===== config.mk =====
export PLATFORM = ihp-sg13g2
export DESIGN_NAME = fb_scanout
export DESIGN_NICKNAME = d
export VERILOG_FILES = /design/src/rtl/fb_scanout.sv
export SDC_FILE = /design/constraint.sdc
export NUM_CORES = 1
export LEC_CHECK = 0
export BUFFER_PORTS_ARGS = -buffer_cell sg13g2_buf_4
export CAP_MARGIN = 20
export CELL_PAD_IN_SITES_DETAIL_PLACEMENT = 0
export CELL_PAD_IN_SITES_GLOBAL_PLACEMENT = 1
export CORE_MARGIN = 35
export CORE_UTILIZATION = 40
export CTS_CLUSTER_SIZE = 4
export DETAILED_ROUTE_END_ITERATION = 12
export PLACE_DENSITY_LB_ADDON = 0.1
export SLEW_MARGIN = 20
export SYNTH_ARGS = -nofsm -noshare
export SYNTH_HDL_FRONTEND = slang
export SYNTH_SLANG_ARGS = --single-unit

===== constraint.sdc =====
create_clock -name clk -period 5.2 [get_ports clk]
set_clock_uncertainty 0.05 [all_clocks]
set_input_delay 1.04 -clock clk [delete_from_list [all_inputs] [get_ports clk]]
set_output_delay 1.04 -clock clk [all_outputs]
set_load 0.1 [all_outputs]

===== src/rtl/fb_scanout.sv =====
// ============================================================================
// fb_scanout: 640x480@60 VGA scanout of a 120x60 3-bit framebuffer, scaled and centred.
// Optional feature macro: FB_SCANOUT_BORDER_EN (white one-pixel ring around the image).
// Revision: 1.0
// ============================================================================
`default_nettype none

module fb_scanout #(
  parameter int FB_W       = 120,
  parameter int FB_H       = 60,
  parameter int SCALE_LOG2 = 2,
  parameter int X_OFF      = 80,
  parameter int Y_OFF      = 120
) (
  input  logic        clk,
  input  logic        rst,
  input  logic        pix_en,
  output logic [15:0] raddr,
  input  logic [2:0]  rdata,
  output logic        hsync,
  output logic        vsync,
  output logic [3:0]  vga_r,
  output logic [3:0]  vga_g,
  output logic [3:0]  vga_b,
  output logic        active,
  output logic        frame_start
);

  localparam int c_WIN_W = FB_W << SCALE_LOG2;
  localparam int c_WIN_H = FB_H << SCALE_LOG2;

  localparam logic [9:0] c_H_LAST = 10'd799;
  localparam logic [9:0] c_V_LAST = 10'd524;
  localparam logic [9:0] c_H_VIS  = 10'd640;
  localparam logic [9:0] c_V_VIS  = 10'd480;
  localparam logic [9:0] c_V_FS   = 10'd479;
  localparam logic [9:0] c_HS_B   = 10'd656;
  localparam logic [9:0] c_HS_E   = 10'd752;
  localparam logic [9:0] c_VS_B   = 10'd490;
  localparam logic [9:0] c_VS_E   = 10'd492;

  localparam logic [9:0]  c_X0   = 10'(X_OFF);
  localparam logic [9:0]  c_X1   = 10'(X_OFF + c_WIN_W);
  localparam logic [9:0]  c_Y0   = 10'(Y_OFF);
  localparam logic [9:0]  c_Y1   = 10'(Y_OFF + c_WIN_H);
  localparam logic [15:0] c_FB_W = 16'(FB_W);

  logic [9:0]  r_h, r_v;
  logic [15:0] r_raddr;
  logic        r_s1_win, r_s1_vis, r_s1_hs, r_s1_vs;
  logic [11:0] r_rgb;
  logic        r_active, r_hs, r_vs, r_fs;

  logic        w_in_win;
  logic [9:0]  w_dx, w_dy;
  logic [15:0] w_addr;

  assign w_in_win = (r_h >= c_X0) && (r_h < c_X1) && (r_v >= c_Y0) && (r_v < c_Y1);
  assign w_dx     = r_h - c_X0;
  assign w_dy     = r_v - c_Y0;
  // Only meaningful inside the window; the largest product stays below 2^16.
  assign w_addr   = 16'(w_dy >> SCALE_LOG2) * c_FB_W + 16'(w_dx >> SCALE_LOG2);

`ifdef FB_SCANOUT_BORDER_EN
  localparam logic [9:0] c_XB0 = 10'(X_OFF - 1);
  localparam logic [9:0] c_YB0 = 10'(Y_OFF - 1);

  logic r_s1_border;
  logic w_border;

  // Ring = extended rectangle minus the window itself.
  assign w_border = (r_h >= c_XB0) && (r_h <= c_X1) && (r_v >= c_YB0) && (r_v <= c_Y1) && !w_in_win;
`endif

  always_ff @(posedge clk) begin
    r_fs <= 1'b0;
    if (rst) begin
      r_h      <= '0;
      r_v      <= '0;
      r_raddr  <= '0;
      r_s1_win <= 1'b0;
      r_s1_vis <= 1'b0;
      r_s1_hs  <= 1'b1;
      r_s1_vs  <= 1'b1;
      r_rgb    <= '0;
      r_active <= 1'b0;
      r_hs     <= 1'b1;
      r_vs     <= 1'b1;
`ifdef FB_SCANOUT_BORDER_EN
      r_s1_border <= 1'b0;
`endif
    end else if (pix_en) begin
      if (r_h == c_H_LAST) begin
        r_h <= '0;
        r_v <= (r_v == c_V_LAST) ? 10'd0 : r_v + 10'd1;
      end else begin
        r_h <= r_h + 10'd1;
      end
      r_fs <= (r_h == c_H_LAST) && (r_v == c_V_FS);

      r_raddr  <= w_in_win ? w_addr : 16'd0;
      r_s1_win <= w_in_win;
      r_s1_vis <= (r_h < c_H_VIS) && (r_v < c_V_VIS);
      r_s1_hs  <= !((r_h >= c_HS_B) && (r_h < c_HS_E));
      r_s1_vs  <= !((r_v >= c_VS_B) && (r_v < c_VS_E));
`ifdef FB_SCANOUT_BORDER_EN
      r_s1_border <= w_border;
`endif

      // rdata is the combinational answer to r_raddr, so it belongs to stage 1's pixel.
      if (r_s1_win) begin
        r_rgb <= {{4{rdata[2]}}, {4{rdata[1]}}, {4{rdata[0]}}};
`ifdef FB_SCANOUT_BORDER_EN
      end else if (r_s1_border) begin
        r_rgb <= 12'hFFF;
`endif
      end else begin
        r_rgb <= 12'h000;
      end
`ifdef FB_SCANOUT_BORDER_EN
      r_active <= r_s1_vis || r_s1_border;
`else
      r_active <= r_s1_vis;
`endif
      r_hs <= r_s1_hs;
      r_vs <= r_s1_vs;
    end
  end

  assign raddr       = r_raddr;
  assign hsync       = r_hs;
  assign vsync       = r_vs;
  assign vga_r       = r_rgb[11:8];
  assign vga_g       = r_rgb[7:4];
  assign vga_b       = r_rgb[3:0];
  assign active      = r_active;
  assign frame_start = r_fs;

endmodule

`default_nettype wire

==> impl_metrics.py, run 1 <==
metrics = {
    "pwr": {
        "ir_worst_vdd_mv": 1.11,
        "power.density_cell_area_mw_per_mm2": 93.0,
        "power_frac_comb_pct": 3.6,
        "leakage_nw": 494,
        "sw_frac_of_total_pct": 15.5,
        "seq_power_share_pct": 73.2,
        "clockPowerShare_pct": 23.2,
        "intPower_w": 0.000526,
        "power.switching_w": 0.0000963,
    },
    "yosys": {
        "syn_area_mm2": 0.00595,
        "ys.flop_type": "dfrbpq_1",
        "yosysSeqAreaShare_pct": 36.2,
        "synthCells": 430,
        "ys_ff_latch": 44,
        "yosysWarnings": 1,
        "syn_area_per_cell_um2": 13.8,
        "ys_types": 38,
    },
    "sta": {
        "final_max_slew_viol_count": 0,
        "slew_headroom_pct": 79.3,
        "finalHoldViolations": 0,
        "setup_viol": 0,
        "tightest_slew_ns": 0.519,
        "setup_ws_ns": 2.78,
        "fmax_mhz": 414,
        "rsz0062_at_grt": "false",
        "period_minus_slack_ns": 2.42,
        "tns_ns": 0,
        "fin_crit_sh_pct": 46.5,
        "drv_fanout": 0,
    },
    "worst_setup_path": {
        "reg2reg_to": "raddr[12]",
        "crit_buf_inv": 1,
        "cp_top_family": "simple AND/OR/NAND/NOR gates",
        "rr_worst_depth": 11,
        "slowest_stage": "nand4_1",
        "cp.arrival_ns": 2.48,
        "crit_fanout": 6,
        "r2r_start": "r_v[5]",
        "cp.required_ns": 5.26,
        "r2r_slack_ns": 2.91,
        "cp_slowest_stage_delay_ns": 0.32,
        "setup.worst_path.end_class": "flop",
        "worstPathCellList": "buf_4 -> and4_1 -> and2_2 -> nand2_2 -> nor4_2 -> nand4_1 -> nor2b_2 -> nand2_1 -> xnor2_1 -> nor2_2",
        "worstSetupPathType": "in -> reg",
        "start_kind": "input pin",
    },
    "floorplan": {
        "initial_core_util_pct": 41.7,
        "die_area_mm2": 0.0369,
        "coreArea_mm2": 0.0143,
        "die_w_um": 192,
        "ios": 38,
        "rows": 31,
        "taps": 0,
        "die_h_um": 192,
    },
    "global_route": {
        "grt_pass1_wl_um": 18900,
        "gr-total-overflow": 0,
        "grt_pass1_vias": 3017,
        "antenna_found_initial": 0,
        "grt_start_max_net_pins": 9,
        "grt_usage_pct": 4.39,
    },
    "layout": {
        "multiInputGateArea_mm2": 0.00323,
        "register_area_mm2": 0.00216,
        "drive_gt1_share_pct": 10.3,
        "n_fill_cell": 897,
        "final_nets": 511,
        "area_growth_pct": 12.5,
        "final_common_cell": "nor2_1",
        "final_cell_mix": "nor2_1, dfrbpq_1, tiehi",
        "num_antenna_cells": 0,
    },
    "clock_tree": {
        "clock_tree.root_cell": "buf_4",
        "cts_tree": "done",
        "clock_path_buffers": 2,
        "htreeDepth": 3,
        "cts_setup_buffers": 0,
        "clock-sinks": 44,
        "path_clk_slew_ns": 0.04,
        "hold_buffers": 0,
        "cts_made_buffers": 9,
        "clk_latency_ns": 0.23,
        "cts_resized": 0,
    },
    "routing": {
        "drt_iter0_drc": 105,
        "dr_total_vias": 2963,
        "drc": 0,
        "via_per_inst": 5.84,
        "wl_metal3_um": 6070,
        "wire_per_inst_um": 23.7,
        "metal4_length_um": 251,
        "drtAntennaViolNets": 0,
        "first_pass_iters": 4,
        "routed_wl_um": 12000,
        "wl_metal2_um": 5710,
    },
    "hold_path": {
        "holdPathEnd": "raddr[9]",
        "hold_depth": 2,
        "hp-class": "reg -> reg",
        "hold_path.startpoint": "raddr[9]",
    },
    "placement": {
        "post-place-ws_ns": 2.54,
        "dp_hpwl_um": 9730,
        "gp_congestion": 0.531,
        "portBuffers": 34,
    },
    "run_status": {
        "status": "complete, no violations",
    },
    "job": {
        "maxCapViolCount": 0,
    },
}
==> per-stage QoR <==
stage / std cells / hold slack (ns) / cell area [um^2] / total power, W / util, %
2_1_floorplan: 475 / 0.229 / 6280 / 0.000479 / -
3_3_place_gp: 494 / 0.226 / 6540 / 0.000483 / 45.8
3_5_place_dp: 494 / 0.229 / 6540 / 0.000484 / 45.8
4_1_cts: 507 / 0.242 / 6700 / 0.000628 / 46.9
5_1_grt: 507 / 0.257 / 6700 / 0.000643 / 46.9
6_report: 507 / 0.236 / 6700 / 0.000623 / 46.9
==> logic make-up (layout without fill, tap and decap cells) <==
logic type	count (synthesis)	after routing	share of synthesized area, %
AND/OR/NAND/NOR	178	178	25.9
AO/OA/AOI/OAI	95	95	16.4
buffers and inverters	63	95	9.33
XOR/XNOR	46	46	11.2
flip-flops	44	44	36.2
other	2	47	0.244
multiplexers	2	2	0.610
==> flip-flops by register name, summed over array words and instances, names as in the netlist, 3 cells and up <==
name / count
raddr: 13
r_v: 10
r_rgb: 3
r_h: 10
==> layer usage <==
layer | vias up | share of wire (%) | GRT usage, %
Metal1 | 1588 | - | -
Metal2 | 1323 | 47 | 9.64
Metal4 | 0 | 2.1 | 0
Metal3 | 52 | 50 | 8.04
Metal5 | - | 0 | 0
==> synth_stat cells, drive strengths merged (4+ instances only) <==
| master | count | share of area (%) |
|---|---|---|
| nand4 | 5 | 0.91 |
| xnor2 | 33 | 8.0 |
| a22oi | 17 | 3.1 |
| nor2b | 7 | 1.1 |
| o21ai | 32 | 4.9 |
| nand2 | 44 | 5.4 |
| a21oi | 27 | 4.1 |
| inv | 16 | 1.6 |
| a221oi | 10 | 2.4 |
| buf | 47 | 7.8 |
| and2 | 6 | 0.94 |
| nor3 | 7 | 1.1 |
| nand2b | 10 | 1.5 |
| nor2 | 55 | 6.8 |
| nand3 | 15 | 2.3 |
| dfrbpq | 44 | 36 |
| or2 | 9 | 1.4 |
| a21o | 9 | 1.9 |
| nand3b | 4 | 0.85 |
| xor2 | 13 | 3.2 |
| nor4 | 9 | 2.0 |
==> how the worst max path moves through the flow <==
stage                 from  endpoint  slack [ns]  cells past startpoint
floorplan           pix_en    r_v[9]        2.74                     11
detailed placement  pix_en    r_v[9]        2.54                     10
global route        pix_en    r_v[8]        2.66                     10
CTS                 pix_en    r_v[9]        2.78                     10
finish              pix_en    r_v[8]        2.78                     10
global placement    pix_en    r_v[8]        2.55                     10
==> area by class of cell <==
cell class / count / area share (%)
clock buffer: 9 / 1.95
tie: 47 / 5.09
inverter: 16 / 1.38
multi-input combinational: 321 / 48.2
clock inverter: 4 / 0.325
timing repair buffer: 66 / 10.8
sequential: 44 / 32.2
==> power groups by stage <==
stage          Sequential (W)  Combinational [W]  Clock (W)
3_5_place_dp         0.000462          0.0000219          0
4_1_cts              0.000455          0.0000219   0.000151
2_1_floorplan        0.000463          0.0000159          0
5_1_grt              0.000455          0.0000249   0.000164
6_report             0.000456          0.0000223   0.000145
3_3_place_gp         0.000462          0.0000216          0
==> worst reg2reg max path, stage by stage (launching register included) <==
cell and delay (ns):
dfrbpq_1 0.25, buf_1 0.15, buf_1 0.18, nand3_1 0.38, o21ai_1 0.14, a21o_1 0.10, nand4_1 0.19, xor2_1 0.15
xnor2_1 0.15, nor4_2 0.19, a221oi_1 0.13, nor3_1 0.11
Power figures use the tool's default switching activity.
==> run 2, diff against run 1 <==
Settings changed: ABC_AREA from default to 1.
Clock period 5.2 ns to 2.35 ns, I/O delays scaled along.
==> run 2 against run 1 <==
Against the previous run: clock-buffer cell count is the same; cell count increased by 3.4%; via count shrank 7.4%; wire length fell by 13%; worst hold slack improved by 0.012 ns; synthesized cell count rose by 1.9%; clock power rose by 120%; non-clock buffer count fell by 14; first-iteration DRC count down 12%; die area decreased by 4.1%.
==> impl_metrics.py, run 2 <==
metrics = {
    "sta": {
        "tns_ns": 0,
        "final_max_slew_viol_count": 0,
        "finalHoldViolations": 0,
        "setup_viol": 0,
        "tightest_slew_ns": 0.235,
        "setup_ws_ns": 0.288,
        "slew_headroom_pct": 90.6,
        "period_minus_slack_ns": 2.06,
        "fmax_mhz": 485,
        "rsz0062_at_grt": "false",
        "fin_crit_sh_pct": 87.8,
        "drv_fanout": 0,
    },
    "yosys": {
        "yosysMostFrequentCell": "nand2_1",
        "synth.top_cells.by_count": "nand2_1, nor2_1, inv_1",
        "syn_area_mm2": 0.00558,
        "netlist.area_leader.share_pct": 38.7,
        "synthCells": 438,
        "ys_ff_latch": 44,
        "yosysWarnings": 1,
        "syn_area_per_cell_um2": 12.7,
        "yosysTopAreaCell": "dfrbpq_1",
        "synth_area_leaders": "dfrbpq_1, nand2_1, nor2_1",
        "yosysSeqAreaShare_pct": 38.7,
        "ys.flop_type": "dfrbpq_1",
        "ys_types": 33,
    },
    "floorplan": {
        "taps": 0,
        "initial_core_util_pct": 41.8,
        "die_h_um": 188,
        "coreArea_mm2": 0.0133,
        "ios": 38,
        "rows": 30,
        "die_w_um": 188,
        "die_area_mm2": 0.0354,
    },
    "routing": {
        "wl_metal2_um": 5360,
        "drc": 0,
        "via_per_inst": 5.24,
        "routed_wl_um": 10500,
        "dr_total_vias": 2744,
        "wire_per_inst_um": 20.0,
        "wl_metal3_um": 5050,
        "metal4_length_um": 72,
        "drtAntennaViolNets": 0,
        "drt_iter0_drc": 92,
        "first_pass_iters": 4,
    },
    "pwr": {
        "ir_worst_vdd_mv": 4.70,
        "leakage_nw": 450,
        "power.density_cell_area_mw_per_mm2": 217,
    },
    "global_route": {
        "grt_pass1_vias": 2756,
        "grt_pass1_wl_um": 16800,
        "grt_usage_pct": 4.01,
        "gr-total-overflow": 0,
        "grt_start_max_net_pins": 9,
        "antenna_found_initial": 0,
    },
    "worst_setup_path": {
        "slowest_stage": "dfrbpq_1",
        "setup.worst_path.end_class": "flop",
        "crit_fanout": 8,
        "cp_slowest_stage_delay_ns": 0.26,
        "crit_buf_inv": 0,
        "r2r_slack_ns": 0.29,
        "cp_top_family": "simple AND/OR/NAND/NOR gates",
        "start_kind": "flop",
        "worstPathCellList": "nor2_1 -> nor2b_1 -> xnor2_1 -> a22oi_1 -> o21ai_1 -> nand2_1 -> xnor2_1 -> xor2_1 -> nand3_1 -> nand2_1 -> nand2_1 -> nand2_1 -> nand2_2 -> a21oi_2",
        "cp.required_ns": 2.41,
        "worstSetupPathType": "reg -> reg",
        "cp.arrival_ns": 2.12,
        "crit_top_cell": "nand2_1",
    },
    "placement": {
        "gp_congestion": 0.521,
        "placed_area_mm2": 0.00623,
        "portBuffers": 34,
        "dp_hpwl_um": 8630,
        "post-place-ws_ns": 0.163,
    },
    "clock_tree": {
        "htreeDepth": 3,
        "clock-sinks": 44,
        "path_clk_slew_ns": 0.05,
        "cts_made_buffers": 9,
        "cts_tree": "done",
        "clock_path_buffers": 2,
        "clk_latency_ns": 0.23,
        "clock_tree.root_cell": "buf_4",
    },
    "hold_path": {
        "hp-class": "reg -> reg",
    },
    "layout": {
        "final_area_mm2": 0.00643,
        "final_common_cell": "nand2_1",
        "num_antenna_cells": 0,
        "final_cell_mix": "nand2_1, inv_1, nor2_1",
        "final_nets": 528,
        "finish.utilization_pct": 48.2,
        "largest_reg_flops": 13,
        "n_fill_cell": 843,
        "drive_gt1_share_pct": 11.8,
        "area_growth_pct": 15.3,
    },
    "job": {
        "maxCapViolCount": 0,
    },
    "run_status": {
        "status": "complete, no violations",
    },
}
run 2: worst reg2reg max path, stage by stage (launching register included):
cell and delay (ns):
dfrbpq_1 0.26, nor2_1 0.12, nor2b_1 0.26, xnor2_1 0.20, a22oi_1 0.14, o21ai_1 0.07, nand2_1 0.09, xnor2_1 0.18
xor2_1 0.17, nand3_1 0.10, nand2_1 0.09, nand2_1 0.06, nand2_1 0.06, nand2_2 0.05, a21oi_2 0.05
run 2: repair_timing:
action | in CTS | in global routing
hold buffers | 0 | 0
setup buffers | 0 | 4
gates resized for setup | 0 | 3
endpoints found under the setup margin | 0 | 3
run 2: worst paths after layout:
path,depth (start not counted),start,end
worst max-delay path,14,r_v[7],raddr[12]
worst min register to register,2,vsync,vsync
worst min-delay path,2,vsync,vsync
worst max register to register,14,r_v[7],raddr[12]
run 2: cells by family (layout without fill, tap and decap cells):
| group | Yosys count | count (layout) | synth area share [%] |
|---|---|---|---|
| AND/OR/NAND/NOR | 227 | 227 | 33.4 |
| buffers and inverters | 78 | 119 | 10.1 |
| other | 2 | 47 | 0.260 |
| flip-flops | 44 | 44 | 38.7 |
| AO/OA/AOI/OAI | 62 | 62 | 11.1 |
| XOR/XNOR | 25 | 25 | 6.51 |
run 2: final cells by class:
class                   count  area, um^2  area share, %
flip-flops and latches     44        2160           33.6
repair buffers             52         624           9.71
tie cells                  47         341           5.31
inverters                  54         298           4.63
clock inverters             4        21.8          0.339
clock buffers               9         131           2.03
multi-input cells         314        2850           44.4
run 2: power breakdown:
part           switching (W)  internal (W)
Combinational      0.0000464     0.0000137
Sequential        0.00000289       0.00101
Clock               0.000176      0.000146
run 2: through the flow:
step	cells	total power [W]	hold slack, ns
2_1_floorplan	483	0.00107	0.220
3_3_place_gp	507	0.00109	0.235
3_5_place_dp	507	0.00109	0.232
4_1_cts	520	0.00141	0.251
5_1_grt	524	0.00144	0.266
6_report	524	0.00140	0.248
run 2: routing by layer:
metal   global-route usage, %  share of wire [%]  vias up
Metal5                      0                  0        -
Metal4                      0               0.69        0
Metal3                   7.06                 48       19
Metal2                   9.18                 51     1172
Metal1                      -                  -     1553
==> run 3, diff against run 2 <==
Settings changed: CELL_PAD_IN_SITES_DETAIL_PLACEMENT 0 to default, CELL_PAD_IN_SITES_GLOBAL_PLACEMENT 1 to default, PLACE_DENSITY_LB_ADDON 0.1 to default, SKIP_CTS_REPAIR_TIMING from default to 1.
==> run 3 against run 2 <==
Against the previous run: total power fell by 0.36%; largest power group unchanged; flip-flop and latch count did not move; sequential power barely moved; clock-buffer cell count did not move; critical endpoint unchanged; register-to-register slack got worse by 0.07 ns; critical path type unchanged; clock power fell by 2%; global-route usage barely moved.
==> impl_metrics.py, run 3 (synthesized netlist as in run 2, its figures left out) <==
metrics = {
    "sta": {
        "drv_fanout": 0,
        "tightest_slew_ns": 0.224,
        "fin_crit_sh_pct": 90.7,
        "tns_ns": 0,
        "final_max_slew_viol_count": 0,
        "hold_ws_ns": 0.253,
        "setup_viol": 0,
        "period_minus_slack_ns": 2.13,
        "fmax_mhz": 469,
        "setup_ws_ns": 0.218,
        "finalHoldViolations": 0,
        "slew_headroom_pct": 91.1,
    },
    "layout": {
        "num_antenna_cells": 0,
        "largest_reg_flops": 13,
        "final_nets": 531,
        "final_cell_mix": "nand2_1, inv_1, nor2_1",
        "finish.utilization_pct": 48.4,
        "final_common_cell": "nand2_1",
        "area_growth_pct": 15.8,
        "final_area_mm2": 0.00646,
        "drive_gt1_share_pct": 12.3,
    },
    "pwr": {
        "power.density_cell_area_mw_per_mm2": 215,
        "leakage_nw": 448,
        "ir_worst_vdd_mv": 3.53,
    },
    "placement": {
        "post-place-ws_ns": 0.104,
        "gp_congestion": 0.535,
        "dp_hpwl_um": 8730,
        "placed_area_mm2": 0.00624,
        "portBuffers": 34,
    },
    "global_route": {
        "grt_usage_pct": 4.01,
        "grt_pass1_wl_um": 17000,
        "grt_pass1_vias": 2821,
        "gr-total-overflow": 0,
        "grtUsagemetal3_pct": 6.89,
        "grt_busiest_layer": "Metal2",
        "grtUsagemetal2_pct": 9.39,
        "antenna_found_initial": 0,
        "grt_start_max_net_pins": 9,
        "grt_use_metal4_pct": 0,
    },
    "worst_setup_path": {
        "cp.arrival_ns": 2.18,
        "rr_worst_depth": 16,
        "crit_fanout": 7,
        "start_kind": "flop",
        "setup.worst_path.end_class": "flop",
        "cp.required_ns": 2.40,
        "worstSetupPathType": "reg -> reg",
    },
    "clock_tree": {
        "cts_tree": "done",
        "clock_tree.root_cell": "buf_4",
        "clk_latency_ns": 0.23,
        "htreeDepth": 3,
        "clock-sinks": 44,
        "clock_path_buffers": 2,
        "path_clk_slew_ns": 0.04,
        "cts_made_buffers": 9,
    },
    "routing": {
        "via_per_inst": 5.36,
        "first_pass_iters": 4,
        "drtAntennaViolNets": 0,
        "wire_per_inst_um": 20.0,
        "drt_iter0_drc": 110,
        "routed_wl_um": 10500,
        "dr_total_vias": 2825,
        "drc": 0,
    },
    "floorplan": {
        "coreArea_mm2": 0.0133,
        "die_h_um": 188,
        "taps": 0,
        "die_w_um": 188,
        "ios": 38,
        "die_area_mm2": 0.0354,
        "rows": 30,
        "initial_core_util_pct": 41.8,
    },
    "run_status": {
        "status": "complete, no violations",
    },
    "hold_path": {
        "hold_depth": 2,
        "hp-class": "reg -> reg",
    },
    "job": {
        "maxCapViolCount": 0,
    },
}
## run 3: area by class of cell
| class | count | area (um^2) |
|---|---|---|
| clock buffer | 9 | 131 |
| clock inverter | 4 | 21.8 |
| fill | 857 | 6880 |
| inverter | 54 | 299 |
| multi-input combinational | 314 | 2860 |
| sequential | 44 | 2160 |
| tie | 47 | 341 |
| timing repair buffer | 55 | 646 |
## run 3: per-layer routing
layer / vias to the layer above / routed length [um]
Metal5: - / 0
Metal1: 1560 / -
Metal3: 36 / 4940
Metal2: 1229 / 5440
Metal4: 0 / 169
## run 3: report_power, final
part	total [W]	internal, W	switching, W
Sequential	0.00101	0.00101	0.00000282
Combinational	0.0000613	0.0000139	0.0000473
Clock	0.000316	0.000146	0.000169
Total	0.00139	0.00117	0.000220
## run 3: worst paths after layout
kind / to / from / slack (ns)
hold / removal: active / r_s1_vis / 0.25
setup / recovery: raddr[12] / r_v[5] / 0.22
setup reg to reg: raddr[12] / r_v[5] / 0.22
hold reg to reg: active / r_s1_vis / 0.25
## run 3: worst max-delay path: stages (launching register included)
cell and delay [ns]:
dfrbpq_2 0.23, buf_1 0.11, nand2_1 0.07, nor2_2 0.15
xnor2_1 0.20, nand3_1 0.17, nand2_1 0.09, nand3_1 0.12
nand2_2 0.07, xnor2_1 0.13, xnor2_1 0.15, xnor2_1 0.13
nor2_2 0.11, nand2_1 0.07, nand2_1 0.05, nand2_2 0.05
a21oi_2 0.06
## run 3: per-stage QoR
step	instances	total power (W)
floorplan	483	0.00107
global placement	508	0.00109
detailed placement	508	0.00109
CTS	521	0.00141
global route	527	0.00144
finish	527	0.00139
